==> config.mk <==
export PLATFORM = asap7
export DESIGN_NAME = pipe_scoreboard
export DESIGN_NICKNAME = d
export VERILOG_FILES = /design/src/rtl/scoreboard_pkg.sv /design/src/rtl/scoreboard_match.sv /design/src/rtl/pipe_scoreboard.sv
export SDC_FILE = /design/constraint.sdc
export NUM_CORES = 1
export LEC_CHECK = 0
export BUFFER_PORTS_ARGS = -buffer_cell BUFx4_ASAP7_75t_R
export CORE_MARGIN = 1
export CORE_UTILIZATION = 50
export CORNER = BC
export CTS_BUF_LIST = BUFx2_ASAP7_75t_R
export DETAILED_ROUTE_END_ITERATION = 7
export MAX_ROUTING_LAYER = M5
export PLACE_DENSITY_LB_ADDON = 0.25
export SLEW_MARGIN = 15
export SYNTH_ARGS = -nofsm -noshare
export SYNTH_HDL_FRONTEND = slang
export SYNTH_SLANG_ARGS = --single-unit
==> constraint.sdc <==
# times in ps, capacitances in fF
create_clock -name clk -period 600 [get_ports clk]
set_clock_uncertainty 5 [all_clocks]
set_input_delay 120 -clock clk [delete_from_list [all_inputs] [get_ports clk]]
set_output_delay 120 -clock clk [all_outputs]
set_load 1 [all_outputs]
==> src/rtl/scoreboard_pkg.sv <==
// Shared definitions for the pipeline hazard scoreboard.
// Latency: n/a (types, constants and helpers only).
// Backpressure: n/a.
//
// Holds the per-stage entry field widths and the select-width helper used to
// size the forwarding-select outputs (SEL_W = $clog2(STAGES)).
package scoreboard_pkg;

  // Entry layout: {valid, dest[REG_ADDR_W], wbEn, load}.
  localparam int ENTRY_VALID_W = 1;
  localparam int ENTRY_WB_W    = 1;
  localparam int ENTRY_LOAD_W  = 1;
  localparam int ENTRY_FLAG_W  = ENTRY_VALID_W + ENTRY_WB_W + ENTRY_LOAD_W;

  // Forwarding-select width for a given stage count. STAGES is at least 2,
  // so the result is never below 1 bit.
  function automatic int calcSelW(input int stages);
    return (stages < 2) ? 1 : $clog2(stages);
  endfunction

  // Total bits in one scoreboard entry for a given register-address width.
  function automatic int calcEntryW(input int regAddrW);
    return regAddrW + ENTRY_FLAG_W;
  endfunction

  // Select width for the default three-stage (EXE, MEM, WB) pipeline.
  localparam int SEL_W = calcSelW(3);

endpackage

==> src/rtl/scoreboard_match.sv <==
// Per-source hazard lookup: finds the youngest in-flight producer of one source.
// Latency: purely combinational, zero cycles.
// Backpressure: none; the result feeds the parent's stall and forward select.
//
// Ports:
//   src, srcUsed          source register address and whether it is read
//   entValid/WbEn/Load    per-stage entry flags, bit k = stage k
//   entDest               per-stage destination, flattened, stage k at [k*W +: W]
//   hit, hitStage, hitLoad  a producer exists, its stage index, and is it a load
module scoreboard_match
  import scoreboard_pkg::*;
#(
  parameter int REG_ADDR_W = 5,
  parameter int STAGES     = 3,
  parameter int SEL_W_P    = calcSelW(STAGES)
) (
  input  logic [REG_ADDR_W-1:0]        src,
  input  logic                         srcUsed,
  input  logic [STAGES-1:0]            entValid,
  input  logic [STAGES-1:0]            entWbEn,
  input  logic [STAGES-1:0]            entLoad,
  input  logic [STAGES*REG_ADDR_W-1:0] entDest,
  output logic                         hit,
  output logic [SEL_W_P-1:0]           hitStage,
  output logic                         hitLoad
);

  // r0 is hard-wired zero: it never creates a dependency, even as a load dest.
  logic srcLive;
  assign srcLive = srcUsed && (src != '0);

  // Scan oldest to youngest so the last assignment, the lowest stage index,
  // is the one that sticks: the youngest producer holds the newest value.
  always_comb begin
    hit      = 1'b0;
    hitStage = '0;
    hitLoad  = 1'b0;
    for (int k = STAGES - 1; k >= 0; k--) begin
      if (srcLive && entValid[k] && entWbEn[k] &&
          (entDest[k*REG_ADDR_W +: REG_ADDR_W] == src)) begin
        hit      = 1'b1;
        hitStage = SEL_W_P'(k);
        hitLoad  = entLoad[k];
      end
    end
  end

endmodule

==> src/rtl/pipe_scoreboard.sv <==
// In-order pipeline scoreboard: tracks post-decode producers, stalls decode on
// load-use hazards and registers the EXE operand forwarding selects.
// Latency: stall is combinational; ex_fw_sel1/2 and stage_valid update one edge
// after issue. Backpressure: stall holds IF/ID; hold freezes every tracked stage.
//
// Ports:
//   clk, rst              clock and synchronous active-high reset
//   hold                  memory wait, freezes entries and forward selects
//   flush                 taken branch, the decode instruction is not issued
//   id_*                  decode-stage instruction (sources, dest, write/load flags)
//   stall                 hold IF and ID this cycle
//   ex_fw_sel1/2          EXE operand select: 0 = register file, j = stage j result
//   stage_valid           per-stage occupancy, bit 0 = EXE
//   stall_cnt, flush_cnt  saturating event counters, present only when
//                         SCOREBOARD_STATS_EN is defined
module pipe_scoreboard
  import scoreboard_pkg::*;
#(
  parameter int REG_ADDR_W = 5,
  parameter int STAGES     = 3,
  parameter int LOAD_STAGE = 2,
  localparam int SEL_W_L   = calcSelW(STAGES)
) (
  input  logic                  clk,
  input  logic                  rst,
  input  logic                  hold,
  input  logic                  flush,
  input  logic                  id_valid,
  input  logic [REG_ADDR_W-1:0] id_src1,
  input  logic [REG_ADDR_W-1:0] id_src2,
  input  logic                  id_src1_used,
  input  logic                  id_src2_used,
  input  logic [REG_ADDR_W-1:0] id_dest,
  input  logic                  id_wb_en,
  input  logic                  id_mem_r_en,
  output logic                  stall,
  output logic [SEL_W_L-1:0]    ex_fw_sel1,
  output logic [SEL_W_L-1:0]    ex_fw_sel2,
  output logic [STAGES-1:0]     stage_valid
`ifdef SCOREBOARD_STATS_EN
  ,
  output logic [31:0]           stall_cnt,
  output logic [31:0]           flush_cnt
`endif
);

  typedef struct packed {
    logic                  valid;
    logic [REG_ADDR_W-1:0] dest;
    logic                  wbEn;
    logic                  load;
  } entry_t;

  // entries[0] is EXE; higher indices are older instructions.
  entry_t entries [STAGES];

  logic [STAGES-1:0]            entValid;
  logic [STAGES-1:0]            entWbEn;
  logic [STAGES-1:0]            entLoad;
  logic [STAGES*REG_ADDR_W-1:0] entDest;

  for (genvar k = 0; k < STAGES; k++) begin : g_flat
    assign entValid[k]                          = entries[k].valid;
    assign entWbEn[k]                           = entries[k].wbEn;
    assign entLoad[k]                           = entries[k].load;
    assign entDest[k*REG_ADDR_W +: REG_ADDR_W]  = entries[k].dest;
  end

  assign stage_valid = entValid;

  // ---------------------------------------------------------------------------
  // Per-source producer lookup
  // ---------------------------------------------------------------------------
  logic               hit1;
  logic               hit2;
  logic [SEL_W_L-1:0] hitStage1;
  logic [SEL_W_L-1:0] hitStage2;
  logic               hitLoad1;
  logic               hitLoad2;

  scoreboard_match #(
    .REG_ADDR_W (REG_ADDR_W),
    .STAGES     (STAGES),
    .SEL_W_P    (SEL_W_L)
  ) u_match1 (
    .src      (id_src1),
    .srcUsed  (id_src1_used),
    .entValid (entValid),
    .entWbEn  (entWbEn),
    .entLoad  (entLoad),
    .entDest  (entDest),
    .hit      (hit1),
    .hitStage (hitStage1),
    .hitLoad  (hitLoad1)
  );

  scoreboard_match #(
    .REG_ADDR_W (REG_ADDR_W),
    .STAGES     (STAGES),
    .SEL_W_P    (SEL_W_L)
  ) u_match2 (
    .src      (id_src2),
    .srcUsed  (id_src2_used),
    .entValid (entValid),
    .entWbEn  (entWbEn),
    .entLoad  (entLoad),
    .entDest  (entDest),
    .hit      (hit2),
    .hitStage (hitStage2),
    .hitLoad  (hitLoad2)
  );

  // A load in stage k has its data available to EXE from stage k+1 onward in
  // forwarding terms; if that is still short of LOAD_STAGE the consumer waits.
  function automatic logic loadTooYoung(input logic h, input logic isLoad,
                                        input logic [SEL_W_L-1:0] stg);
    return h && isLoad && ((int'(stg) + 1) < LOAD_STAGE);
  endfunction

  // The producer advances one stage on the issue edge, so the select names
  // k+1. A producer already in the last stage has written the register file
  // before decode reads it, so no forward is needed.
  function automatic logic [SEL_W_L-1:0] fwdSel(input logic h,
                                                input logic [SEL_W_L-1:0] stg);
    if (h && ((int'(stg) + 1) <= (STAGES - 1)))
      return SEL_W_L'(int'(stg) + 1);
    return '0;
  endfunction

  logic hazardStall;
  logic issue;

  assign hazardStall = loadTooYoung(hit1, hitLoad1, hitStage1) |
                       loadTooYoung(hit2, hitLoad2, hitStage2);
  assign stall       = hold | hazardStall;
  assign issue       = id_valid & ~stall & ~flush & ~hold;

  entry_t newEntry;
  always_comb begin
    newEntry       = '0;
    newEntry.valid = 1'b1;
    newEntry.dest  = id_dest;
    newEntry.wbEn  = id_wb_en;
    newEntry.load  = id_mem_r_en;
  end

  // ---------------------------------------------------------------------------
  // Stage shift register and forwarding selects
  // ---------------------------------------------------------------------------
  // Reset wins over hold and flush; hold wins over everything else, which is
  // why a flush arriving during hold is simply lost.
  always_ff @(posedge clk) begin
    if (rst) begin
      for (int k = 0; k < STAGES; k++) begin
        entries[k] <= '0;
      end
      ex_fw_sel1 <= '0;
      ex_fw_sel2 <= '0;
    end else if (!hold) begin
      for (int k = STAGES - 1; k > 0; k--) begin
        entries[k] <= entries[k-1];
      end
      entries[0] <= issue ? newEntry : entry_t'('0);
      ex_fw_sel1 <= issue ? fwdSel(hit1, hitStage1) : '0;
      ex_fw_sel2 <= issue ? fwdSel(hit2, hitStage2) : '0;
    end
  end

`ifdef SCOREBOARD_STATS_EN
  // ---------------------------------------------------------------------------
  // Saturating event counters. stall includes hold, so masking with ~hold
  // leaves only genuine hazard stalls.
  // ---------------------------------------------------------------------------
  always_ff @(posedge clk) begin
    if (rst) begin
      stall_cnt <= '0;
      flush_cnt <= '0;
    end else begin
      if (stall && !hold && (stall_cnt != 32'hFFFF_FFFF))
        stall_cnt <= stall_cnt + 32'd1;
      if (flush && !hold && (flush_cnt != 32'hFFFF_FFFF))
        flush_cnt <= flush_cnt + 32'd1;
    end
  end
`endif

endmodule

==> results.txt, run 1 <==
The run finished with clean final reports. The finished layout holds 183 standard cells, fillers aside. The number of nets in the layout was 169; the placed cell count was 180. Counting flops and latches in the post-synthesis netlist gives 20. The critical path starts at id_src2[0].

The share of the yosys chip area belonging to registers is 37.6%, and the number of I/O port buffers is 31. Headroom to the max-slew limit came out at 84.6%. The tools report the via count of the first global-routing pass as 1110. The clock-pin slew reported for the worst setup and hold paths after clock tree synthesis works out to 23 ps. The fraction of the mapped netlist area in adder cells is 0%, and the number of vias per cell after detailed routing is 6.05.

Routability-driven placement finished with a final weighted congestion of 0.531. The total number of yosys warnings is 1, and the highest attainable clock frequency is 2460 MHz. In this run the remaining antenna-violating nets after routing total 0.

The logs give 0 for the number of hold violations in the final report and 0 for the sum of overflow across all layers after global routing. Pin placement for this block handled 32 I/O pins. In this run the most critical hold path is launched from ex_fw_sel1[0]. The worst setup path is captured at a primary output. In the final routing, the length of wire on M2 measures 118 um.

Of the available clock period, the critical path in the final layout requires 67.7%. The slowest stage of the critical path is the OR5x1_ASAP7_75t_R cell. At the pin with the least slew margin, the transition time is 49.3 ps. For this design, the sink count on the clock tree is 20. CTS placed an instance of BUFx2_ASAP7_75t_R at the clock tree root. Summing the areas of all xor and xnor instances in the mapped netlist gives 21.3% of the synthesized area. The logs give 0 for the post-cts sizing count and 21 um for the wire length on M4.

The first routing iteration left 16 violations. The tools report the maximum number of pins on one net before global-route repair as 20. The worst setup path is launched from a primary input. Number of inserted diodes: 0. The die outline width was 7.57 um.

Critical path start-end classification: in2out. For the net count after synthesis, the log shows 138. The die area was 57.3 um^2. For this run, the slowest stage of the critical path takes 41 ps. Synthesis handed over a netlist of 114 instances. The min-delay analysis places its worst path in the category reg2reg.

Placeable core region: 29.7 um^2. The worst-case IR drop observed on VDD is 2.71 mV. The first global-routing pass estimated 489 um of wire.

Across every metal layer, demand over resource in global routing totals 8.50%. Number of H-tree levels: 1. Among cell families on the critical path, the largest total delay comes from simple AND/OR/NAND/NOR gates. After detailed routing, the average wire length per cell comes to 1.61 um.

The static leakage was 12.7 nW. Setup violations remaining at the end of the flow were counted as 0. The floorplan step set the die height to 7.57 um. The floorplan has 20 rows.

The final period demand of the worst path came out at 406 ps. The count of cell types in the netlist is 18. The latest clock arrival within the worst-skew pair was 33 ps; the routed via count was 1108. The startpoint of the worst register-to-register path is entries[0][3]. For this design the ratio of total power to cell area is 4880 mW/mm^2. The logs give 52.2% for the effective utilization at floorplan and 0 for the buffer count from post-CTS setup fixing. The run gives 3 as the TritonCTS buffer count.

The tools report the fill cell total of the finished layout as 162. Each instance of the synthesized netlist takes up on average 0.136 um^2. By area, the combinational part of the netlist is dominated by XOR/XNOR gates.

STA puts the critical path data required time at 475 ps. Setup repair after global routing left no endpoint under its margin. From synthesis to final layout, the design area changed by 27.0%.

The critical path goes through BUFx4, XNOR2x1, OR4x1, OR5x1, AO21x2, NAND2x1, BUFx4. Summed over all nets, the half-perimeter wirelength after detailed placement is 248 um. The maximum fanout encountered on the critical timing path is 10, and the max-cap check violation count is 0.

The overall power consumption is 0.0961 mW. Summing the areas of all and, or, nand and nor instances in the mapped netlist gives 17.2% of the synthesized area. The DRC violations left was 0. The tools report the routed wire length as 295 um.

STA puts the critical path data arrival time at 281 ps. The number of search-and-repair iterations in the first detailed-routing pass was 3; the complex-gate fraction of the synthesized area was 15.9%. Cells with a size suffix above 1 make up 42.0% of the layout.

The synthesized netlist occupies a cell area of 15.5 um^2. The sum of negative setup slack is 0 ps. The critical path contains buffers and inverters numbering 2 combined. TritonCTS built the clock tree. Clock tree buffer depth: 2.

The tools report the number of slew-limit violations in the final report as 0. In this run, post-CTS hold repair placed 0 buffers. The run gives 141 um as the M3 wire length. The cell that appears most often on the critical path is BUFx4_ASAP7_75t_R.
==> worst min-delay path, stage by stage, from the launching register on <==
cell	delay, ps
DFFHQNx1_ASAP7_75t_R	37
INVx1_ASAP7_75t_R	7
AO32x1_ASAP7_75t_R	14
==> cells in the final DEF, fill, tap and decap left out <==
cell type	instances
AND2x2_ASAP7_75t_R	3
AND3x1_ASAP7_75t_R	3
AND4x1_ASAP7_75t_R	3
AND5x1_ASAP7_75t_R	1
AO21x2_ASAP7_75t_R	1
AO22x1_ASAP7_75t_R	2
AO32x1_ASAP7_75t_R	10
BUFx2_ASAP7_75t_R	3
BUFx4_ASAP7_75t_R	31
DFFHQNx1_ASAP7_75t_R	20
INVx1_ASAP7_75t_R	20
NAND2x1_ASAP7_75t_R	11
OA211x2_ASAP7_75t_R	8
OR2x2_ASAP7_75t_R	1
OR4x1_ASAP7_75t_R	2
OR5x1_ASAP7_75t_R	4
XNOR2x1_ASAP7_75t_R	7
XNOR2x2_ASAP7_75t_R	3
XOR2x2_ASAP7_75t_R	10
==> cells by family after synthesis <==
| kind of cell | Yosys count |
|---|---|
| and+or+nand+nor | 28 |
| DFF | 20 |
| xor gates and xnor gates | 20 |
| AOI/OAI and AO/OA | 21 |
| buffers and inverters | 25 |
==> report_power, final <==
| group | internal, mW | leakage (nW) | total, mW | switching (mW) |
|---|---|---|---|---|
| clock network | 0.00686 | 0.130 | 0.0211 | 0.0142 |
| logic | 0.0140 | 9.28 | 0.0213 | 0.00730 |
| registers | 0.0517 | 3.27 | 0.0536 | 0.00189 |
==> synthesized netlist by cell type <==
cell type | n | area [um^2]
AND3x1_ASAP7_75t_R | 3 | 0.262
AO32x1_ASAP7_75t_R | 10 | 1.17
AND5x1_ASAP7_75t_R | 1 | 0.117
AO21x2_ASAP7_75t_R | 1 | 0.102
BUFx2_ASAP7_75t_R | 5 | 0.365
AO22x1_ASAP7_75t_R | 2 | 0.262
XNOR2x1_ASAP7_75t_R | 7 | 1.22
OR2x2_ASAP7_75t_R | 1 | 0.0875
OA211x2_ASAP7_75t_R | 8 | 0.933
OR5x1_ASAP7_75t_R | 4 | 0.467
INVx1_ASAP7_75t_R | 20 | 0.875
NAND2x1_ASAP7_75t_R | 11 | 0.962
XOR2x2_ASAP7_75t_R | 10 | 1.60
AND4x1_ASAP7_75t_R | 3 | 0.306
OR4x1_ASAP7_75t_R | 2 | 0.204
XNOR2x2_ASAP7_75t_R | 3 | 0.481
AND2x2_ASAP7_75t_R | 3 | 0.262
DFFHQNx1_ASAP7_75t_R | 20 | 5.83
==> state kept, by name, indices dropped and copies added (netlist names) <==
name	cells
ex_fw_sel1	2
entries	16
ex_fw_sel2	2
==> worst paths after layout <==
| path | depth (start not counted) | slack, ps | end |
|---|---|---|---|
| setup / recovery | 7 | 194 | stall |
| hold / removal | 2 | 39 | ex_fw_sel1[0] |
| setup reg to reg | 5 | 399 | entries[0][5] |
| hold reg to reg | 2 | 39 | ex_fw_sel1[0] |
==> through the flow <==
stage / area (um^2) / hold slack (ps) / util (%) / setup WS, ps
after floorplan: 15.5 / 39.9 / - / 239
after global placement: 19.5 / 38.3 / 65.5 / 197
after detailed placement: 19.5 / 38.5 / 65.5 / 194
after CTS: 19.7 / 39.2 / 66.2 / 194
after global routing: 19.7 / 41.0 / 66.2 / 192
final: 19.7 / 39.0 / 66.2 / 194
==> metal layers <==
layer,vias to the layer above,GRT usage (%),part of all wire (%)
M2,582,14.6,40
M7,-,-,0
M5,0,2.33,4.4
M4,19,1.92,7.1
M1,443,-,-
M6,0,-,0
M3,64,13.0,48
==> area by class of cell <==
type	instances	area [um^2]	area share (%)
clock buffer	3	0.219	1.11
inverter	20	0.875	4.44
multi-input combinational	69	8.44	42.9
sequential	20	5.83	29.6
tap	40	1.17	5.92
timing repair buffer	31	3.16	16.1
(Power assumes the default switching activity.)
==> run 2: changes to the inputs <==
==> constraint.sdc (replaced) <==
# times in ps, capacitances in fF
create_clock -name clk -period 410 [get_ports clk]
set_clock_uncertainty 5 [all_clocks]
set_input_delay 82 -clock clk [delete_from_list [all_inputs] [get_ports clk]]
set_output_delay 82 -clock clk [all_outputs]
set_load 1 [all_outputs]
==> run 2 against run 1 <==
  * Count of clock-buffer cells in the layout unchanged
  * Largest cell class unchanged
  * Critical path type unchanged
  * Final area did not move
  * Critical path depth is the same
  * Sequential cell count unchanged
  * Wire length unchanged
  * Largest power group unchanged
==> results.txt, run 2 (synthesis results as in run 1) <==
For the arrival time at the worst endpoint, the log shows 243 ps (-38 ps). The buffer and inverter count on the worst path was 2 (unchanged). The number of flip-flops in the largest register was 16 (unchanged); the via count of the first global-routing pass was 1092 (-1.6%). Most frequent standard cell in the layout excluding fill and tap cells: BUFx4_ASAP7_75t_R. The die area was 57.3 um^2 (unchanged). For the buffer count from post-CTS setup fixing, the log shows 0 (unchanged). For the share of the core filled with cells, the log shows 66.2% (unchanged).

The cell at the root of the clock tree is BUFx2_ASAP7_75t_R. TritonCTS built the clock tree. The tools report the internal reg-to-reg setup slack as 208 ps (-191 ps). On the critical path, the stage with the largest delay is an instance of OR5x1_ASAP7_75t_R.

The placeable core region is 29.7 um^2 (unchanged). The sum of overflow across all layers after global routing is 0 (unchanged), and the effective utilization at floorplan is 52.2% (unchanged). The final hold slack was 38.9 ps (-0.0936 ps). In the layout the commonest cells are BUFx4_ASAP7_75t_R, INVx1_ASAP7_75t_R, DFFHQNx1_ASAP7_75t_R.

The worst hold path begins at ex_fw_sel1[0]. The largest registers in the layout are entries x16, ex_fw_sel1 x2, ex_fw_sel2 x2. The clock-pin slew reported for the worst setup and hold paths after clock tree synthesis is 23 ps (about the same), and the global-route total usage across every layer is 8.36% (-0.15 points). Clock sink count: 20 (unchanged). Required time at the worst-slack endpoint: 323 ps (-152 ps). The number of hold violations in the final report is 0 (unchanged), and the transition at the pin with the smallest max-transition slack is 49.8 ps (+0.473 ps).

The tools report the sequential cell fraction of total power as 55.9% (about the same). The worst setup path is captured at a primary output. The run gives 1118 (+0.90%) as the routed via count.

The number of vias per cell after detailed routing was 6.11 (+0.90%); the post-cts sizing count was 0 (unchanged). The share of the clock period used by the worst path is 80.6%, and the number of slew-limit violations in the final report is 0 (unchanged). The number of search-and-repair iterations in the first detailed-routing pass is 3 (unchanged), and the first-pass GRT wire length is 481 um (-1.6%). The synthesis-to-finish area growth was 27.0% (unchanged); the wire length per cell was 1.61 um (unchanged). The highest attainable clock frequency is 3030 MHz, and the number of inserted diodes is 0 (unchanged). The cell area after layout is 19.7 um^2 (unchanged), and the placer congestion estimate is 0.531 (about the same).

Startpoint of the worst register-to-register path: entries[0][3]. The smallest setup slack after layout is 79.6 ps (-114 ps), and the latest clock arrival within the worst-skew pair is 33 ps (about the same). Hold-critical path endpoint: ex_fw_sel1[0]. The logs give 22 (+6) for the first-iteration detailed-routing DRC count and 0 (unchanged) for the max-cap check violation count. The number of antenna-violating nets in the routed design came out at 0 (unchanged).

The critical path's largest stage delay was 40 ps (about the same); the number of H-tree levels was 1 (unchanged). The clock power share came out at 21.9% (about the same). The run finished with clean final reports. STA classifies the critical path startpoint as a primary input. The clock tree buffer depth is 2 (unchanged), and the number of I/O port buffers is 31 (unchanged). Relative slew slack: 84.4% (-0.15 points). Share of post-route cells with drive strength above 1: 42.0% (unchanged). For the combinational share of power, the log shows 22.2% (about the same). The die outline width works out to 7.57 um (unchanged). The final period demand of the worst path came out at 330 ps.

The worst IR drop on VDD was 3.45 mV (+27%); the number of cells on the worst reg-to-reg path was 5 (unchanged). The total of endpoints with negative setup slack in the final report was 0 (unchanged); the number of rows created at floorplan was 20 (unchanged). The maximum fanout encountered on the critical timing path is 10 (unchanged). The die span in y works out to 7.57 um (unchanged). Boundary pin count: 32 (unchanged). The reported net switching power is 0.0341 mW (+45%). The endpoint identified for the worst register-to-register timing path is entries[0][5].

The instance count along the most critical hold path came out at 2 (unchanged). The tools report the maximum number of pins on one net before global-route repair as 20 (unchanged). The switching power share of the total was 24.3% (-0.11 points); the count of hold-fix buffers inserted at cts was 0 (unchanged). Critical path start-end classification: in2out.

Grouping stages by cell kind, the critical path spends the most delay in simple AND/OR/NAND/NOR gates. The tools report the post-detailed-placement cell area as 19.5 um^2 (unchanged). The detailed-placement wirelength estimate was 245 um (-1.1%).

Counting flops per register, the top entry is entries. The cell area power density is 7130 mW/mm^2 (+46%). For the worst-case setup slack after placement, the log shows 80.6 ps (-114 ps). Walking the worst path, the cells encountered are BUFx4, XNOR2x1, OR4x1, OR5x1, AO21x2, NAND2x1, BUFx4. The run gives 169 (unchanged) as the number of nets in the layout.

The internal power contribution is 0.106 mW (+46%). Setup repair after global routing left no endpoint under its margin. The run gives 295 um (unchanged) as the routed wire length.

The TritonCTS buffer count is 3 (unchanged). The path class of the tightest hold or removal check is reg2reg. The most numerous cell type found on the critical path is BUFx4_ASAP7_75t_R. DRC violations left: 0 (unchanged). The static leakage is 12.7 nW (unchanged), and the sum of negative setup slack is 0 ps (unchanged).
[run 2: per-layer routing]
layer  vias to the layer above  routed length (um)  track usage (%)
M1                         446                   -                -
M2                         587                 118             14.8
M3                          66                 144             12.6
M4                          19                  21             1.71
M5                           0                  12             2.33
M6                           0                   0                -
M7                           -                   0                -
[run 2: power groups by stage]
stage / Clock, mW / Combinational (mW) / Sequential, mW
after global routing: 0.0338 / 0.0322 / 0.0786
final: 0.0307 / 0.0312 / 0.0785
after floorplan: 0 / 0.0194 / 0.0810
after detailed placement: 0 / 0.0311 / 0.0814
after CTS: 0.0313 / 0.0312 / 0.0785
after global placement: 0 / 0.0308 / 0.0814
[run 2: area by class of cell]
| class | count | area (um^2) |
|---|---|---|
| inverters | 20 | 0.875 |
| repair buffers | 31 | 3.16 |
| flip-flops and latches | 20 | 5.83 |
| well taps | 40 | 1.17 |
| clock buffers | 3 | 0.219 |
| multi-input cells | 69 | 8.44 |
| fillers | 159 | 10.0 |
[run 2: how the worst max path moves through the flow]
stage,startpoint,to,slack (ps),depth (start not counted)
6_report,id_src2[0],stall,80,7
2_1_floorplan,id_src1[3],stall,125,5
3_3_place_gp,id_src2[0],stall,83,7
5_1_grt,id_src2[0],stall,77,7
3_5_place_dp,id_src2[0],stall,81,7
4_1_cts,id_src2[0],stall,80,7
[run 2: stage by stage]
| step | power [mW] | std cells |
|---|---|---|
| 2_1_floorplan | 0.100 | 114 |
| 6_report | 0.140 | 183 |
| 3_3_place_gp | 0.112 | 180 |
| 5_1_grt | 0.145 | 183 |
| 4_1_cts | 0.141 | 183 |
| 3_5_place_dp | 0.113 | 180 |
[run 2: tightest hold or removal path, stage by stage (launching register included)]
cell and delay [ps]:
DFFHQNx1_ASAP7_75t_R 37, INVx1_ASAP7_75t_R 7, AO32x1_ASAP7_75t_R 14
==> run 3: changes to the inputs <==
--- a/config.mk
+++ b/config.mk
@@ -5,6 +5,7 @@
 export SDC_FILE = /design/constraint.sdc
 export NUM_CORES = 1
 export LEC_CHECK = 0
+export ABC_AREA = 1
 export BUFFER_PORTS_ARGS = -buffer_cell BUFx4_ASAP7_75t_R
 export CORE_MARGIN = 1
 export CORE_UTILIZATION = 50
==> constraint.sdc (replaced) <==
# times in ps, capacitances in fF
create_clock -name clk -period 280 [get_ports clk]
set_clock_uncertainty 5 [all_clocks]
set_input_delay 56 -clock clk [delete_from_list [all_inputs] [get_ports clk]]
set_output_delay 56 -clock clk [all_outputs]
set_load 1 [all_outputs]
==> run 3 against run 2 <==
  * Combinational power up 42%
  * Synthesized cell count up 30%
  * Setup slack worse by 62 ps
  * Count of clock-buffer cells in the layout unchanged
  * Register-to-register slack worse by 130 ps
  * Sequential power up 41%
  * First-iteration DRC count up 18%
  * Critical endpoint unchanged
==> results.txt, run 3 <==
The TritonCTS buffer count is 3 (unchanged), and the wire length per cell is 1.36 um (-15%). Global-route total usage across every layer: 7.70% (-0.65 points). STA classifies the critical path endpoint as a primary output. The worst setup path is of the reg2out kind. The maximum number of pins on one net before global-route repair came out at 21 (+5.0%).

Cell type group with the largest total delay on the critical path: flip-flops. The static leakage is 14.1 nW (+12%), and the placer congestion estimate is 0.556 (+4.7%). For the effective utilization at floorplan, the log shows 52.2% (+0.074 points). The largest registers in the layout are entries x16, ex_fw_sel1 x2, ex_fw_sel2 x2. The run finished with clean final reports. The run gives 31.1% (-6.5 points) as the share of the yosys chip area belonging to registers. The tools report the number of antenna-violating nets in the routed design as 0 (unchanged).

By instance count, the leading cell after synthesis is INVx1_ASAP7_75t_R. The instance count along the most critical hold path is 3 (+1). The critical path's largest stage delay was 55 ps (+14 ps); the post-detailed-placement cell area was 22.8 um^2 (+17%). The number of flip-flops in the largest register works out to 16 (unchanged). The first-pass GRT wire length came out at 492 um (+2.3%). The run gives 63.5% (-21 points) as the relative slew slack. The placeable core region is 35.9 um^2 (+21%).

The number of inserted diodes came out at 0 (unchanged). The latest clock arrival within the worst-skew pair is 33 ps (about the same), and the final period demand of the worst path is 262 ps. The area growth from synthesis to layout is 22.7%. The cell area after layout is 23.0 um^2 (+17%), and the share of the core filled with cells is 64.1% (-2.1 points). The share of flip-flops with an asynchronous set or reset after synthesis is 0% (unchanged).

The tools report the first-iteration detailed-routing DRC count as 26 (+18%). The run gives 18.8 um^2 (+21%) as the post-synthesis instance area. The number of cells on the worst reg-to-reg path is 7 (+2), and the total of endpoints with negative setup slack in the final report is 0 (unchanged). The tools report the max-cap check violation count as 0 (unchanged). TritonCTS built the clock tree. The maximum fanout encountered on the critical timing path was 4 (-6). The run gives 0 (unchanged) as the number of hold violations in the final report. The clock-pin slew reported for the worst setup and hold paths after clock tree synthesis came out at 23 ps (about the same). The sum of overflow across all layers after global routing was 0 (unchanged); the post-cts sizing count was 0 (unchanged). The routed via count came out at 1191 (+6.5%).

entries holds more flip-flops than any other register. The tools report the die area as 66.0 um^2 (+15%). The cell area power density works out to 8780 mW/mm^2 (+23%). The share of post-route cells with drive strength above 1 is 33.0% (-9.0 points), and the via count of the first global-routing pass is 1194 (+9.3%).

The run gives 22 (+10%) as the number of rows created at floorplan. The worst-case setup slack after placement was 36.6 ps (-44.0 ps); the share of the clock period used by the worst path was 93.7%. The placed cell count came out at 220 (+22%).

The sum of negative setup slack was 0 ps (unchanged); the arrival time at the worst endpoint was 201 ps (-42 ps). The DRC violations left was 0 (unchanged). The number of H-tree levels came out at 1 (unchanged).

The fraction of synthesized cell area taken by the top area cell type is 31.1% (-6.5 points), and the flip-flop and latch count after synthesis is 20 (unchanged). The tools report the total number of yosys warnings as 1 (unchanged). The worst setup path is launched from a flip-flop. Sorting the synthesized cells by area gives the leading types as DFFHQNx1_ASAP7_75t_R, NAND2x1_ASAP7_75t_R, OAI21x1_ASAP7_75t_R, XOR2x2_ASAP7_75t_R, INVx1_ASAP7_75t_R. The worst IR drop on VDD was 2.27 mV (-34%); the number of search-and-repair iterations in the first detailed-routing pass was 2 (-1).

The commonest cells after synthesis are INVx1_ASAP7_75t_R, NAND2x1_ASAP7_75t_R, DFFHQNx1_ASAP7_75t_R. For the number of nets in the layout, the log shows 205 (+21%). Filler-free cell count of the finished design: 223 (+22%). The die span in y is 8.13 um (+7.3%), and the cell depth of the worst setup path is 7 (unchanged). The synthesized netlist cell count is 148 (+30%), and the boundary pin count is 32 (unchanged). The run gives 3810 MHz as the highest attainable clock frequency. The final hold slack is 32.1 ps (-6.76 ps), and the die outline width is 8.13 um (+7.3%). The library cells used most frequently in the layout, excluding fill and tap cells, are INVx1_ASAP7_75t_R, BUFx4_ASAP7_75t_R, NAND2x1_ASAP7_75t_R. The overall power consumption is 0.202 mW (+44%), and the mean instance size in the synthesized netlist is 0.127 um^2 (-6.8%). The detailed-placement wirelength estimate came out at 257 um (+4.6%). The net count after synthesis was 172 (+25%); the buffer and inverter count on the worst path was 1 (-1). The number of vias per cell after detailed routing was 5.34 (-13%).

The buffer count from post-CTS setup fixing was 0 (unchanged). The cell at the root of the clock tree is BUFx2_ASAP7_75t_R. The min-delay analysis places its worst path in the category in2reg.

In the synthesized netlist the dominant register cell turns out to be DFFHQNx1_ASAP7_75t_R. The library cell used most frequently in the layout, excluding fill and tap cells, is INVx1_ASAP7_75t_R. Of all cell types, the one taking the most synthesized area is DFFHQNx1_ASAP7_75t_R. The critical path goes through XNOR2x1, NOR2x1, NAND2x2, NOR3x2, OAI21x1, NAND2x1, BUFx4.

The number of slew-limit violations in the final report is 0 (unchanged). The clock sink count is 20 (unchanged). The run gives 304 um (+3.1%) as the routed wire length. The number of I/O port buffers was 31 (unchanged); the required time at the worst-slack endpoint was 219 ps (-104 ps). The smallest setup slack after layout is 17.5 ps (-62.1 ps).

Setup repair after global routing left no endpoint under its margin. Among all stages on the critical path, the largest delay is contributed by DFFHQNx1_ASAP7_75t_R. The clock tree buffer depth was 2 (unchanged). The transition at the pin with the smallest max-transition slack was 117 ps (+67.0 ps); the count of hold-fix buffers inserted at cts was 0 (unchanged).

The count of cell types in the netlist was 25 (+7).
-- run 3: changes by cell type after synthesis, sizes merged, moves of 3 or more --
cell	delta
XNOR2	-7
NAND2	+15
NOR2	+10
AO22	+6
NOR3	+3
OAI21	+15
AO32	-10
OR5	-4
INV	+15
OR3	+3
OA211	-8
-- run 3: area by class of cell --
cell class | instances | area [um^2]
multi-input combinational | 90 | 11.0
timing repair buffer | 31 | 3.16
sequential | 20 | 5.83
fill | 214 | 12.9
tap | 44 | 1.28
inverter | 35 | 1.53
clock buffer | 3 | 0.219
-- run 3: kinds of logic after synthesis --
kind of cell,share of synthesized area [%]
compound gates,16.5
xor+xnor,11.2
buf+inv,10.3
flops,31.1
simple gates,30.9
-- run 3: worst register-to-register path, stage delays in order, from the launching register on --
cell and delay, ps:
DFFHQNx1_ASAP7_75t_R 55, XNOR2x1_ASAP7_75t_R 24, NOR2x1_ASAP7_75t_R 15, NAND2x2_ASAP7_75t_R 14, NOR3x2_ASAP7_75t_R 13, OAI21x1_ASAP7_75t_R 21
NAND3x2_ASAP7_75t_R 27, OAI21x1_ASAP7_75t_R 16
-- run 3: path summary, 6_finish.rpt --
check	slack [ps]	endpoint	start
worst max-delay path	18	stall	entries[0][2]
worst min-delay path	32	entries[0][4]	id_dest[2]
worst max register to register	82	entries[0][1]	entries[0][2]
worst min register to register	39	entries[0][7]	entries[0][7]
-- run 3: routing by layer --
metal,GRT usage (%),wire length (um)
M2,12.5,132
M3,11.5,138
M4,1.94,16
M5,3.01,16
M6,-,0
M7,-,0
-- run 3: where the power goes --
part | leakage (nW) | internal, mW | switching, mW
registers | 3.29 | 0.109 | 0.00213
clock network | 0.130 | 0.0147 | 0.0317
logic | 10.7 | 0.0236 | 0.0207
total | 14.1 | 0.148 | 0.0546
